===== src/rtl/factorial_pkg.sv =====
// factorial_pkg: shared state encoding, mux selects and addresses for the factorial controller
package factorial_pkg;
  typedef enum logic [2:0] {IDLE, LOAD, CHECK, MULT, FIN, REJ} state_e;
  localparam logic [1:0] MUX1_ZERO = 2'd0;
  localparam logic [1:0] MUX1_MUL  = 2'd1;
  localparam logic [1:0] MUX1_ONE  = 2'd2;
  localparam logic [1:0] MUX2_DIN  = 2'd0;
  localparam logic [1:0] MUX2_DEC  = 2'd1;
  localparam logic [1:0] MUX2_ZERO = 2'd2;
  localparam logic       RES_ADDR  = 1'b0;
  localparam logic [1:0] CNT_ADDR  = 2'b00;
  localparam logic [15:0] FACT_MAX_N = 16'd8;
endpackage


===== src/rtl/factorial_if.sv =====
// factorial_if: command/status and datapath-control bundle around factorial_ctrl
interface factorial_if;
  logic        start;
  logic [15:0] n_in;
  logic [15:0] sum;
  logic        we1;
  logic        we2;
  logic        wa1;
  logic [1:0]  wa2;
  logic        rea1;
  logic        rea2;
  logic [1:0]  sel_mux1;
  logic [1:0]  sel_mux2;
  logic        busy;
  logic        done;
  logic        err;
  modport master (output start, n_in, sum,
                  input  we1, we2, wa1, wa2, rea1, rea2, sel_mux1, sel_mux2, busy, done, err);
  modport slave  (input  start, n_in, sum,
                  output we1, we2, wa1, wa2, rea1, rea2, sel_mux1, sel_mux2, busy, done, err);
endinterface


===== src/rtl/factorial_ctrl.sv =====
// factorial_ctrl: Moore FSM sequencing the 16-bit factorial datapath.
// Define FACT_OVF_CHECK_EN to reject N > FACT_MAX_N through the REJ state.
module factorial_ctrl
  import factorial_pkg::*;
(
  input  logic        CLK,
  input  logic        RST,
  factorial_if.slave  bus
);
  state_e state_q, state_d;
  logic   ovf;
  logic   wr;
  logic   rd;
`ifdef FACT_OVF_CHECK_EN
  assign ovf = bus.n_in > FACT_MAX_N;
`else
  assign ovf = 1'b0;
`endif
  always_ff @(posedge CLK) begin
    state_q <= RST ? IDLE : state_d;
  end
  // SUM is S1-1: 0 means N reached 1, all-ones means N was 0
  always_comb begin
    state_d = state_q;
    case (state_q)
      IDLE:    state_d = bus.start ? (ovf ? REJ : LOAD) : IDLE;
      LOAD:    state_d = CHECK;
      CHECK:   state_d = (bus.sum == 16'h0000 || bus.sum == 16'hFFFF) ? FIN : MULT;
      MULT:    state_d = CHECK;
      default: state_d = IDLE;
    endcase
  end
  always_comb begin
    wr           = state_q == LOAD || state_q == MULT;
    rd           = state_q == CHECK || state_q == MULT;
    bus.we1      = wr;
    bus.we2      = wr;
    bus.rea1     = rd;
    bus.rea2     = rd;
    bus.wa1      = RES_ADDR;
    bus.wa2      = CNT_ADDR;
    bus.sel_mux1 = state_q == LOAD ? MUX1_ONE : state_q == MULT ? MUX1_MUL : MUX1_ZERO;
    bus.sel_mux2 = state_q == MULT ? MUX2_DEC : MUX2_DIN;
    bus.busy     = state_q != IDLE;
    bus.done     = state_q == FIN || state_q == REJ;
`ifdef FACT_OVF_CHECK_EN
    bus.err      = state_q == REJ;
`else
    bus.err      = 1'b0;
`endif
  end
endmodule


===== src/flat_wrapper.sv =====
// flat-port wrapper written by rule: the top's interface ports become plain ports
module factorial_ctrl_flat import factorial_pkg::*;
  (CLK, RST, bus_start, bus_n_in, bus_sum, bus_we1, bus_we2, bus_wa1, bus_wa2, bus_rea1, bus_rea2, bus_sel_mux1, bus_sel_mux2, bus_busy, bus_done, bus_err);
  factorial_if bus_i ();
  input  logic CLK;
  input  logic RST;
  input wire logic [$bits(bus_i.start)-1:0] bus_start;
  input wire logic [$bits(bus_i.n_in)-1:0] bus_n_in;
  input wire logic [$bits(bus_i.sum)-1:0] bus_sum;
  output wire logic [$bits(bus_i.we1)-1:0] bus_we1;
  output wire logic [$bits(bus_i.we2)-1:0] bus_we2;
  output wire logic [$bits(bus_i.wa1)-1:0] bus_wa1;
  output wire logic [$bits(bus_i.wa2)-1:0] bus_wa2;
  output wire logic [$bits(bus_i.rea1)-1:0] bus_rea1;
  output wire logic [$bits(bus_i.rea2)-1:0] bus_rea2;
  output wire logic [$bits(bus_i.sel_mux1)-1:0] bus_sel_mux1;
  output wire logic [$bits(bus_i.sel_mux2)-1:0] bus_sel_mux2;
  output wire logic [$bits(bus_i.busy)-1:0] bus_busy;
  output wire logic [$bits(bus_i.done)-1:0] bus_done;
  output wire logic [$bits(bus_i.err)-1:0] bus_err;
  assign bus_i.start = bus_start;
  assign bus_i.n_in = bus_n_in;
  assign bus_i.sum = bus_sum;
  assign bus_we1 = bus_i.we1;
  assign bus_we2 = bus_i.we2;
  assign bus_wa1 = bus_i.wa1;
  assign bus_wa2 = bus_i.wa2;
  assign bus_rea1 = bus_i.rea1;
  assign bus_rea2 = bus_i.rea2;
  assign bus_sel_mux1 = bus_i.sel_mux1;
  assign bus_sel_mux2 = bus_i.sel_mux2;
  assign bus_busy = bus_i.busy;
  assign bus_done = bus_i.done;
  assign bus_err = bus_i.err;
  factorial_ctrl u_core (.CLK(CLK), .RST(RST), .bus(bus_i));
endmodule

===== config.mk =====
export PLATFORM = asap7
export DESIGN_NAME = factorial_ctrl_flat
export DESIGN_NICKNAME = d
export VERILOG_FILES = /design/src/rtl/factorial_pkg.sv /design/src/rtl/factorial_if.sv /design/src/rtl/factorial_ctrl.sv /design/src/flat_wrapper.sv
export SDC_FILE = /design/constraint.sdc
export NUM_CORES = 1
export LEC_CHECK = 0
export BUFFER_PORTS_ARGS = -buffer_cell BUFx2_ASAP7_75t_R
export CAP_MARGIN = 20
export CORE_AREA = 2.5 2.5 6.6 6.8
export CORNER = BC
export CTS_BUF_LIST = BUFx8_ASAP7_75t_R
export CTS_CLUSTER_DIAMETER = 50
export DETAILED_ROUTE_END_ITERATION = 8
export DIE_AREA = 0 0 9.1 9.3
export GPL_TIMING_DRIVEN = 0
export PLACE_DENSITY = 0.79
export SLEW_MARGIN = 10
export SYNTH_ARGS = -nofsm -noshare
export SYNTH_HDL_FRONTEND = slang
export SYNTH_SLANG_ARGS = --single-unit

===== constraint.sdc =====
# times in ps, capacitances in fF
create_clock -name CLK -period 110 [get_ports CLK]
set_input_delay 22 -clock CLK [delete_from_list [all_inputs] [get_ports CLK]]
set_output_delay 22 -clock CLK [all_outputs]
set_load 0.5 [all_outputs]

==> flow_summary.ini, run 1 <==
[run_status]
outcome = finished with violations
violations = setup timing

[global_route]
grt_pass1_wl_um = 228
track_usage_pct = 2.28
grt_pass1_vias = 513
grt_max_degree = 7
overflow = 0

[synthesis]
yosysTopAreaCell = DFFHQNx1
synth_seq_area_share_pct = 21.3
mappedNetlistArea_um2 = 4.11
yosys.area.top_type_share_pct = 21.3
synth_common_cells = 9 x BUFx2, 4 x AND3x1, 4 x INVx1, 4 x NOR2x1
synth_most_common_cell = BUFx2
ys_seq_elements = 3
synth_cells = 41
synthFlopType = DFFHQNx1
synth-async-reset-ratio_pct = 0
ys_types = 15
ys.warnings.count = 1
synth.avg_cell_area_um2 = 0.100
ys_top_cells_by_area = DFFHQNx1 21%, BUFx2 16%, AND3x1 8.5%

[detailed_routing]
via_count = 488
dr_wl_m3_um = 60
viasPerCell = 4.40
antenna_left = 0
drtPass1Iterations = 2
drc = 0
top_layer_used = M5
drt_iter0_markers = 1
wl_m4_um = 30
wl_per_cell_um = 1.47
wl_m2_um = 48
drt_wl_total_um = 163

[setup_path]
reg2reg_to = u_core.state_q[0]
ff2ff_setup_slack_ps = -27
critPathKind = flip-flop to primary output
crit_path_top_delay_cell = DFFHQNx1
path_cells = INVx2, AND3x1, BUFx3, BUFx3
crit_fanout = 3
cp_data_required_time_ps = 88
reg2reg_from = u_core.state_q[2]
crit_path_start_kind = flip-flop
critPathCaptureType = primary output
slowest_delay_ps = 41
path_common_cell = BUFx3
arrival_ps = 127
r2r_cells = 6

[clock_tree]
holdBufCountCts = 0
cts_max_level = 1
clock_sinks = 3
cts_made_buffers = 3
clk_pin_slew_ps = 7
clock_latency_ps = 31
cts_tree = done
root_buffer = BUFx8
clockBufferDepth = 2

[pwr]
peakVddDrop_uv = 7120
power_density_nw_per_um2 = 35900
power_mw = 0.301
p_leak_nw = 5.44

[placement]
dpl.cell_count = 102
port_buffers = 27
hpwl_um = 148
detailedPlace.worstSlack_ps = -22.6
place_congestion = 0.464

[sta]
rsz0062_at_grt = true
finalClockSkew_ps = 0.400
tightest_slew_ps = 25.1
finalCriticalPeriod_ps = 149
finalCritPeriodShare_pct = 135
setup_viol = 12
setup_ws_ps = -38.9
slew_headroom_pct = 92.2
max_freq_mhz = 6720
hold_viol = 0
finalMaxSlewViolations = 0

[die]
start_util_pct = 25.1
core_um2 = 16.4
die_y_um = 9.30
die_width_um = 9.10
pin_count = 49
fp-row-count = 15
dieArea_um2 = 84.6

[final_layout]
syn_to_final_growth_pct = 104
largest-register = u_core.state_q
final-instance-count-excl-fill = 111
drive_gt1_share_pct = 63.0
largest_reg_flops = 3
antenna_cells = 0
top_regs = u_core.state_q: 3 flops
nets = 117

[hold_path]
hold_depth = 3
hp-start = bus_start
worstHoldPathType = input pin to flip-flop
hold-path-endpoint = u_core.state_q[0]

[job]
drv_cap = 0
==> cells by family (layout without fill, tap and decap cells) <==
group           count (synthesis)  after routing  synth area share [%]
buf+inv                        13             49                  20.2
other cells                     1              5                  1.06
compound gates                  3              3                  8.51
simple gates                   21             21                  48.9
flops                           3              3                  21.3
==> worst max-delay path by stage <==
stage                             end  slack (ps)               from
finish                bus_sel_mux2[0]         -39  u_core.state_q[1]
global route          bus_sel_mux2[0]         -42  u_core.state_q[0]
CTS                   bus_sel_mux2[0]         -39  u_core.state_q[1]
detailed placement  u_core.state_q[1]         -23        bus_sum[15]
global placement    u_core.state_q[1]         -21        bus_sum[15]
floorplan           u_core.state_q[0]          -9  u_core.state_q[2]
==> worst max-delay path, delay by kind of cell (launching register included) <==
kind	cells	cell delay, ps
DFF	1	41
buffers and inverters	3	34
and+or+nand+nor	1	20
==> through the flow <==
step           utilization [%]  cell area (um2)  TNS (ps)  hold slack (ps)
2_1_floorplan                -             4.32     -18.4             34.9
3_3_place_gp              43.6             7.16      -103             48.0
3_5_place_dp              43.6             7.16      -113             47.9
4_1_cts                   51.0             8.37      -335             15.6
5_1_grt                   51.0             8.37      -375             16.6
6_report                  51.0             8.37      -335             15.7
==> metal layers <==
| metal | global-route usage [%] | up-vias |
|---|---|---|
| M4 | 1.44 | 20 |
| M6 | 0 | 0 |
| M1 | - | 213 |
| M5 | 2.87 | 0 |
| M2 | 3.23 | 217 |
| M7 | 0 | - |
| M3 | 3.90 | 38 |
==> where the power goes <==
part,switching [mW],internal (mW)
Sequential,0.00411,0.0492
Combinational,0.0350,0.0618
Clock,0.0262,0.124
==> placed cells by master (no fill, tap or decap) <==
cell type and n:
AND2x2 3, AND3x1 3, AND3x4 1, AND4x1 3
AND5x1 2, AO21x1 1, AO32x1 1, AOI22x1 1
BUFx2 30, BUFx3 11, BUFx8 3, DFFHQNx1 3
INVx1 3, INVx2 2, NAND2x1 1, NOR2x1 4
OR4x1 3, OR4x2 1, TIELOx1 5
==> layout make-up <==
cell class,count,area (um2)
Tie cell,5,0.219
Inverter,4,0.204
Fill cell,110,8.03
Clock inverter,1,0.0437
Clock buffer,3,0.525
Tap cell,30,0.875
Buffer,9,0.685
Multi-Input combinational cell,24,2.48
Sequential cell,3,0.875
Timing Repair Buffer,32,2.46
==> timing repair <==
item | 4_1_cts | 5_1_grt
resized for setup | 7 | 0
setup endpoints to repair | 10 | 12
setup buffers | 5 | 0
gates cloned | 0 | 0
pin swaps | 5 | 2
(Power assumes the default switching activity.)
==> run 2: changes to the inputs <==
--- a/config.mk
+++ b/config.mk
@@ -15,6 +15,7 @@
 export DIE_AREA = 0 0 9.1 9.3
 export GPL_TIMING_DRIVEN = 0
 export PLACE_DENSITY = 0.79
+export SKIP_CTS_REPAIR_TIMING = 1
 export SLEW_MARGIN = 10
 export SYNTH_ARGS = -nofsm -noshare
 export SYNTH_HDL_FRONTEND = slang
==> run 2 against run 1 <==
- the run still ends with setup timing unresolved
- largest cell class unchanged
- clock power barely moved
- sequential power is 1% higher
- flip-flop and latch count is the same
- routed wire length increased by 0.61%
- non-clock buffer count shrank 1
- critical endpoint unchanged
- cell count down 0.90%
- power decreased by 1.9%
- clock-buffer cell count did not move
- sequential share of layout area up 0.13 points
- critical path type unchanged
- core utilization down 0.62 points
- combinational power fell by 6.8%
==> flow_summary.ini, run 2 (synthesis gave the netlist of run 1 again) <==
[run_status]
outcome = finished with violations
violations = setup timing

[die]
pin_count = 49
core_um2 = 16.4
die_y_um = 9.30
die_width_um = 9.10
fp-row-count = 15
dieArea_um2 = 84.6
start_util_pct = 25.1

[clock_tree]
clockBufferDepth = 2
root_buffer = BUFx8
clock_sinks = 3
cts_tree = done
clock_latency_ps = 31
clk_pin_slew_ps = 7
cts_made_buffers = 3
cts_max_level = 1

[final_layout]
nets = 116
final_util_pct = 50.4
top_regs = u_core.state_q: 3 flops
final_cell_mix = 28 x BUFx2, 11 x BUFx3, 5 x TIELOx1
largest_reg_flops = 3
largest-register = u_core.state_q
antenna_cells = 0
syn_to_final_growth_pct = 101
drive_gt1_share_pct = 62.5
final_common_cell = BUFx2

[setup_path]
critPathKind = flip-flop to primary output
cp-startpoint = u_core.state_q[0]
ff2ff_setup_slack_ps = -16
cp.depth = 4
slowest_delay_ps = 42
critPathCaptureType = primary output
arrival_ps = 130
critical_path.endpoint = bus_sel_mux2[0]
reg2reg_to = u_core.state_q[0]
reg2reg_from = u_core.state_q[2]
crit_path_start_kind = flip-flop
path_buf_inv = 3
crit_path_top_delay_cell = DFFHQNx1
critPathTopFamily = flip-flops
path_common_cell = BUFx3
crit_fanout = 4
cp_data_required_time_ps = 88
path_cells = INVx2, AND3x1, BUFx3, BUFx3
r2r_cells = 5

[sta]
rsz0062_at_grt = true
slew_headroom_pct = 91.5
finalMaxSlewViolations = 0
setup_ws_ps = -42.2
tightest_slew_ps = 27.1
setup_viol = 12
max_freq_mhz = 6570
finalClockSkew_ps = 0.390
hold_slack_ps = 15.8
finalCriticalPeriod_ps = 152
hold_viol = 0
finalCritPeriodShare_pct = 138

[detailed_routing]
drt_wl_total_um = 164
viasPerCell = 4.42
drt_iter0_markers = 1
drc = 0
via_count = 486
wl_per_cell_um = 1.49
antenna_left = 0
drtPass1Iterations = 2

[hold_path]
worstHoldPathType = input pin to flip-flop

[placement]
hpwl_um = 148
port_buffers = 27
place_congestion = 0.464

[pwr]
power_density_nw_per_um2 = 35700
p_leak_nw = 5.53
peakVddDrop_uv = 6500

[global_route]
grt_max_degree = 10
grt_pass1_wl_um = 218
track_usage_pct = 2.18
grt_pass1_vias = 484
overflow = 0

[job]
drv_cap = 0
## run 2: cell types whose count changed in the layout (fill, tap and decap cells not counted)
| cell | change |
|---|---|
| AND3x2 | +1 |
| BUFx2 | -2 |
| AND3x4 | -1 |
| BUFx6f | +1 |
## run 2: report_power, final
part | switching [mW] | internal (mW) | leakage [nW] | total (mW)
Clock | 0.0263 | 0.124 | 0.473 | 0.151
Sequential | 0.00483 | 0.0492 | 0.486 | 0.0540
Combinational | 0.0328 | 0.0574 | 4.57 | 0.0902
## run 2: tightest hold or removal path: cells and delay by family
| family | cells | cell delay (ps) |
|---|---|---|
| AOI/OAI and AO/OA | 1 | 12 |
| and+or+nand+nor | 1 | 12 |
| buffers and inverters | 1 | 10 |
## run 2: how the worst min path moves through the flow
stage / from / endpoint / slack, ps / cells past startpoint
6_report: bus_start / u_core.state_q[0] / 16 / 3
5_1_grt: bus_start / u_core.state_q[0] / 17 / 3
4_1_cts: bus_start / u_core.state_q[0] / 16 / 3
3_5_place_dp: bus_start / u_core.state_q[0] / 48 / 3
3_3_place_gp: bus_start / u_core.state_q[0] / 48 / 3
2_1_floorplan: bus_start / u_core.state_q[0] / 35 / 2
## run 2: layer usage
layer / track usage, % / wire, um / up-vias
M1: - / - / 211
M2: 3.44 / 54 / 217
M3: 3.32 / 59 / 38
M4: 1.39 / 25 / 20
M5: 2.87 / 24 / 0
M6: 0 / 0 / 0
M7: 0 / 0 / -
## run 2: layout make-up
type | count | area (um2)
Clock inverter | 1 | 0.0437
Sequential cell | 3 | 0.875
Inverter | 4 | 0.204
Fill cell | 106 | 8.14
Buffer | 9 | 0.700
Tie cell | 5 | 0.219
Timing Repair Buffer | 31 | 2.45
Multi-Input combinational cell | 24 | 2.38
Tap cell | 30 | 0.875
Clock buffer | 3 | 0.525
## run 2: per-stage QoR
step	std cells	setup slack, ps	instance area (um2)	total power [mW]	TNS (ps)
3_3_place_gp	102	-21.4	7.16	0.135	-103
5_1_grt	110	-45.5	8.27	0.305	-377
4_1_cts	106	-53.0	7.73	0.287	-352
2_1_floorplan	45	-9.13	4.32	0.0960	-18.4
3_5_place_dp	102	-22.6	7.16	0.136	-113
6_report	110	-42.2	8.27	0.295	-340
==> run 3: changes to the inputs <==
--- a/config.mk
+++ b/config.mk
@@ -20,3 +20,4 @@
 export SYNTH_ARGS = -nofsm -noshare
 export SYNTH_HDL_FRONTEND = slang
 export SYNTH_SLANG_ARGS = --single-unit
+export TNS_END_PERCENT = 50
==> run 3 against run 2 <==
- the flow still finishes with violations (setup timing)
- core utilization is 0.089 points higher
- via count unchanged
- setup slack about the same
- combinational power rose by 1%
- clock skew is the same
- power rose by 0.35%
- die area did not move
- design area increased by 0.18%
- routed wire length unchanged
- first-iteration DRC count is the same
- flip-flop and latch count stayed put
- critical endpoint unchanged
- largest cell class unchanged
==> flow_summary.ini, run 3 (synthesis gave the netlist of run 1 again) <==
[setup_path]
crit_path_top_delay_cell = DFFHQNx1
path_buf_inv = 3
r2r_cells = 5
critPathCaptureType = primary output
cp.depth = 4
cp_data_required_time_ps = 88
path_common_cell = BUFx3
critPathKind = flip-flop to primary output
arrival_ps = 130
crit_path_start_kind = flip-flop
slowest_delay_ps = 42
critPathTopFamily = flip-flops
path_cells = INVx2, AND3x1, BUFx3, BUFx3
crit_fanout = 4

[pwr]
power_mw = 0.296
power_density_nw_per_um2 = 35700
peakVddDrop_uv = 6500
p_leak_nw = 5.55

[final_layout]
antenna_cells = 0
final-instance-count-excl-fill = 110
nets = 116
top_regs = u_core.state_q: 3 flops
final_common_cell = BUFx2
largest_reg_flops = 3
syn_to_final_growth_pct = 101
drive_gt1_share_pct = 62.5
largest-register = u_core.state_q
final_cell_mix = 27 x BUFx2, 12 x BUFx3, 5 x TIELOx1

[sta]
finalCritPeriodShare_pct = 138
setup_ws_ps = -42.2
tightest_slew_ps = 27.1
rsz0062_at_grt = true
finalMaxSlewViolations = 0
finalCriticalPeriod_ps = 152
setup_viol = 12
hold_viol = 0
slew_headroom_pct = 91.5
finalClockSkew_ps = 0.390
max_freq_mhz = 6570

[detailed_routing]
via_count = 486
drt_iter0_markers = 1
drc = 0
wl_per_cell_um = 1.49
drt_wl_total_um = 164
viasPerCell = 4.42
antenna_left = 0
drtPass1Iterations = 2

[die]
die_y_um = 9.30
dieArea_um2 = 84.6
fp-row-count = 15
core_um2 = 16.4
start_util_pct = 25.1
die_width_um = 9.10
pin_count = 49

[run_status]
violations = setup timing
outcome = finished with violations

[placement]
hpwl_um = 148
place_congestion = 0.464
dpl.cell_count = 102
port_buffers = 27

[global_route]
track_usage_pct = 2.18
grt_pass1_vias = 484
overflow = 0
grt_pass1_wl_um = 218
grt_max_degree = 10

[job]
drv_cap = 0

[clock_tree]
root_buffer = BUFx8
clockBufferDepth = 2
clock_sinks = 3
clock_latency_ps = 31
cts_tree = done
clk_pin_slew_ps = 7
cts_max_level = 1
cts_made_buffers = 3

[hold_path]
worstHoldPathType = input pin to flip-flop
hold_depth = 3
==> run 3: cell count changes in the layout (fill, tap and decap cells not counted) <==
cell   previous run  this run
BUFx2            28        27
BUFx3            11        12
==> run 3: cell type report <==
class                           count  area [um2]
Multi-Input combinational cell     24        2.38
Sequential cell                     3       0.875
Inverter                            4       0.204
Clock inverter                      1      0.0437
Fill cell                         107        8.12
Tie cell                            5       0.219
Clock buffer                        3       0.525
Buffer                              9       0.700
Timing Repair Buffer               31        2.46
Tap cell                           30       0.875
==> run 3: worst min-delay path, delay by kind of cell <==
kind                   cells  cell delay, ps
buffers and inverters      1              10
AOI/OAI and AO/OA          1              12
and+or+nand+nor            1              12
==> run 3: path summary, 6_finish.rpt <==
kind	startpoint	endpoint	slack [ps]
worst max-delay path	u_core.state_q[0]	bus_sel_mux2[0]	-42
worst min-delay path	bus_start	u_core.state_q[0]	16
worst max register to register	u_core.state_q[2]	u_core.state_q[0]	-16
worst min register to register	u_core.state_q[0]	u_core.state_q[1]	56
==> run 3: metrics by stage <==
stage / cell area, um2 / worst slack [ps] / hold WS [ps] / TNS (ps) / utilization [%]
finish: 8.28 / -42.2 / 15.8 / -339 / 50.5
detailed placement: 7.16 / -22.6 / 47.9 / -113 / 43.6
floorplan: 4.32 / -9.13 / 34.9 / -18.4 / -
global route: 8.28 / -45.5 / 16.5 / -376 / 50.5
CTS: 7.73 / -53.0 / 15.6 / -352 / 47.1
global placement: 7.16 / -21.4 / 48.0 / -103 / 43.6
==> run 3: metal layers <==
metal | routed length, um | track usage (%) | vias up | share of wire [%]
M1 | - | - | 211 | -
M2 | 54 | 3.44 | 217 | 33
M3 | 60 | 3.32 | 38 | 37
M4 | 25 | 1.39 | 20 | 15
M5 | 24 | 2.87 | 0 | 15
M6 | 0 | 0 | 0 | 0
M7 | 0 | 0 | - | 0
==> run 3: power by group <==
| group | total [mW] | internal [mW] | leakage, nW | switching, mW |
|---|---|---|---|---|
| clock | 0.151 | 0.124 | 0.473 | 0.0263 |
| sequential | 0.0540 | 0.0492 | 0.486 | 0.00483 |
| combinational | 0.0913 | 0.0583 | 4.59 | 0.0330 |
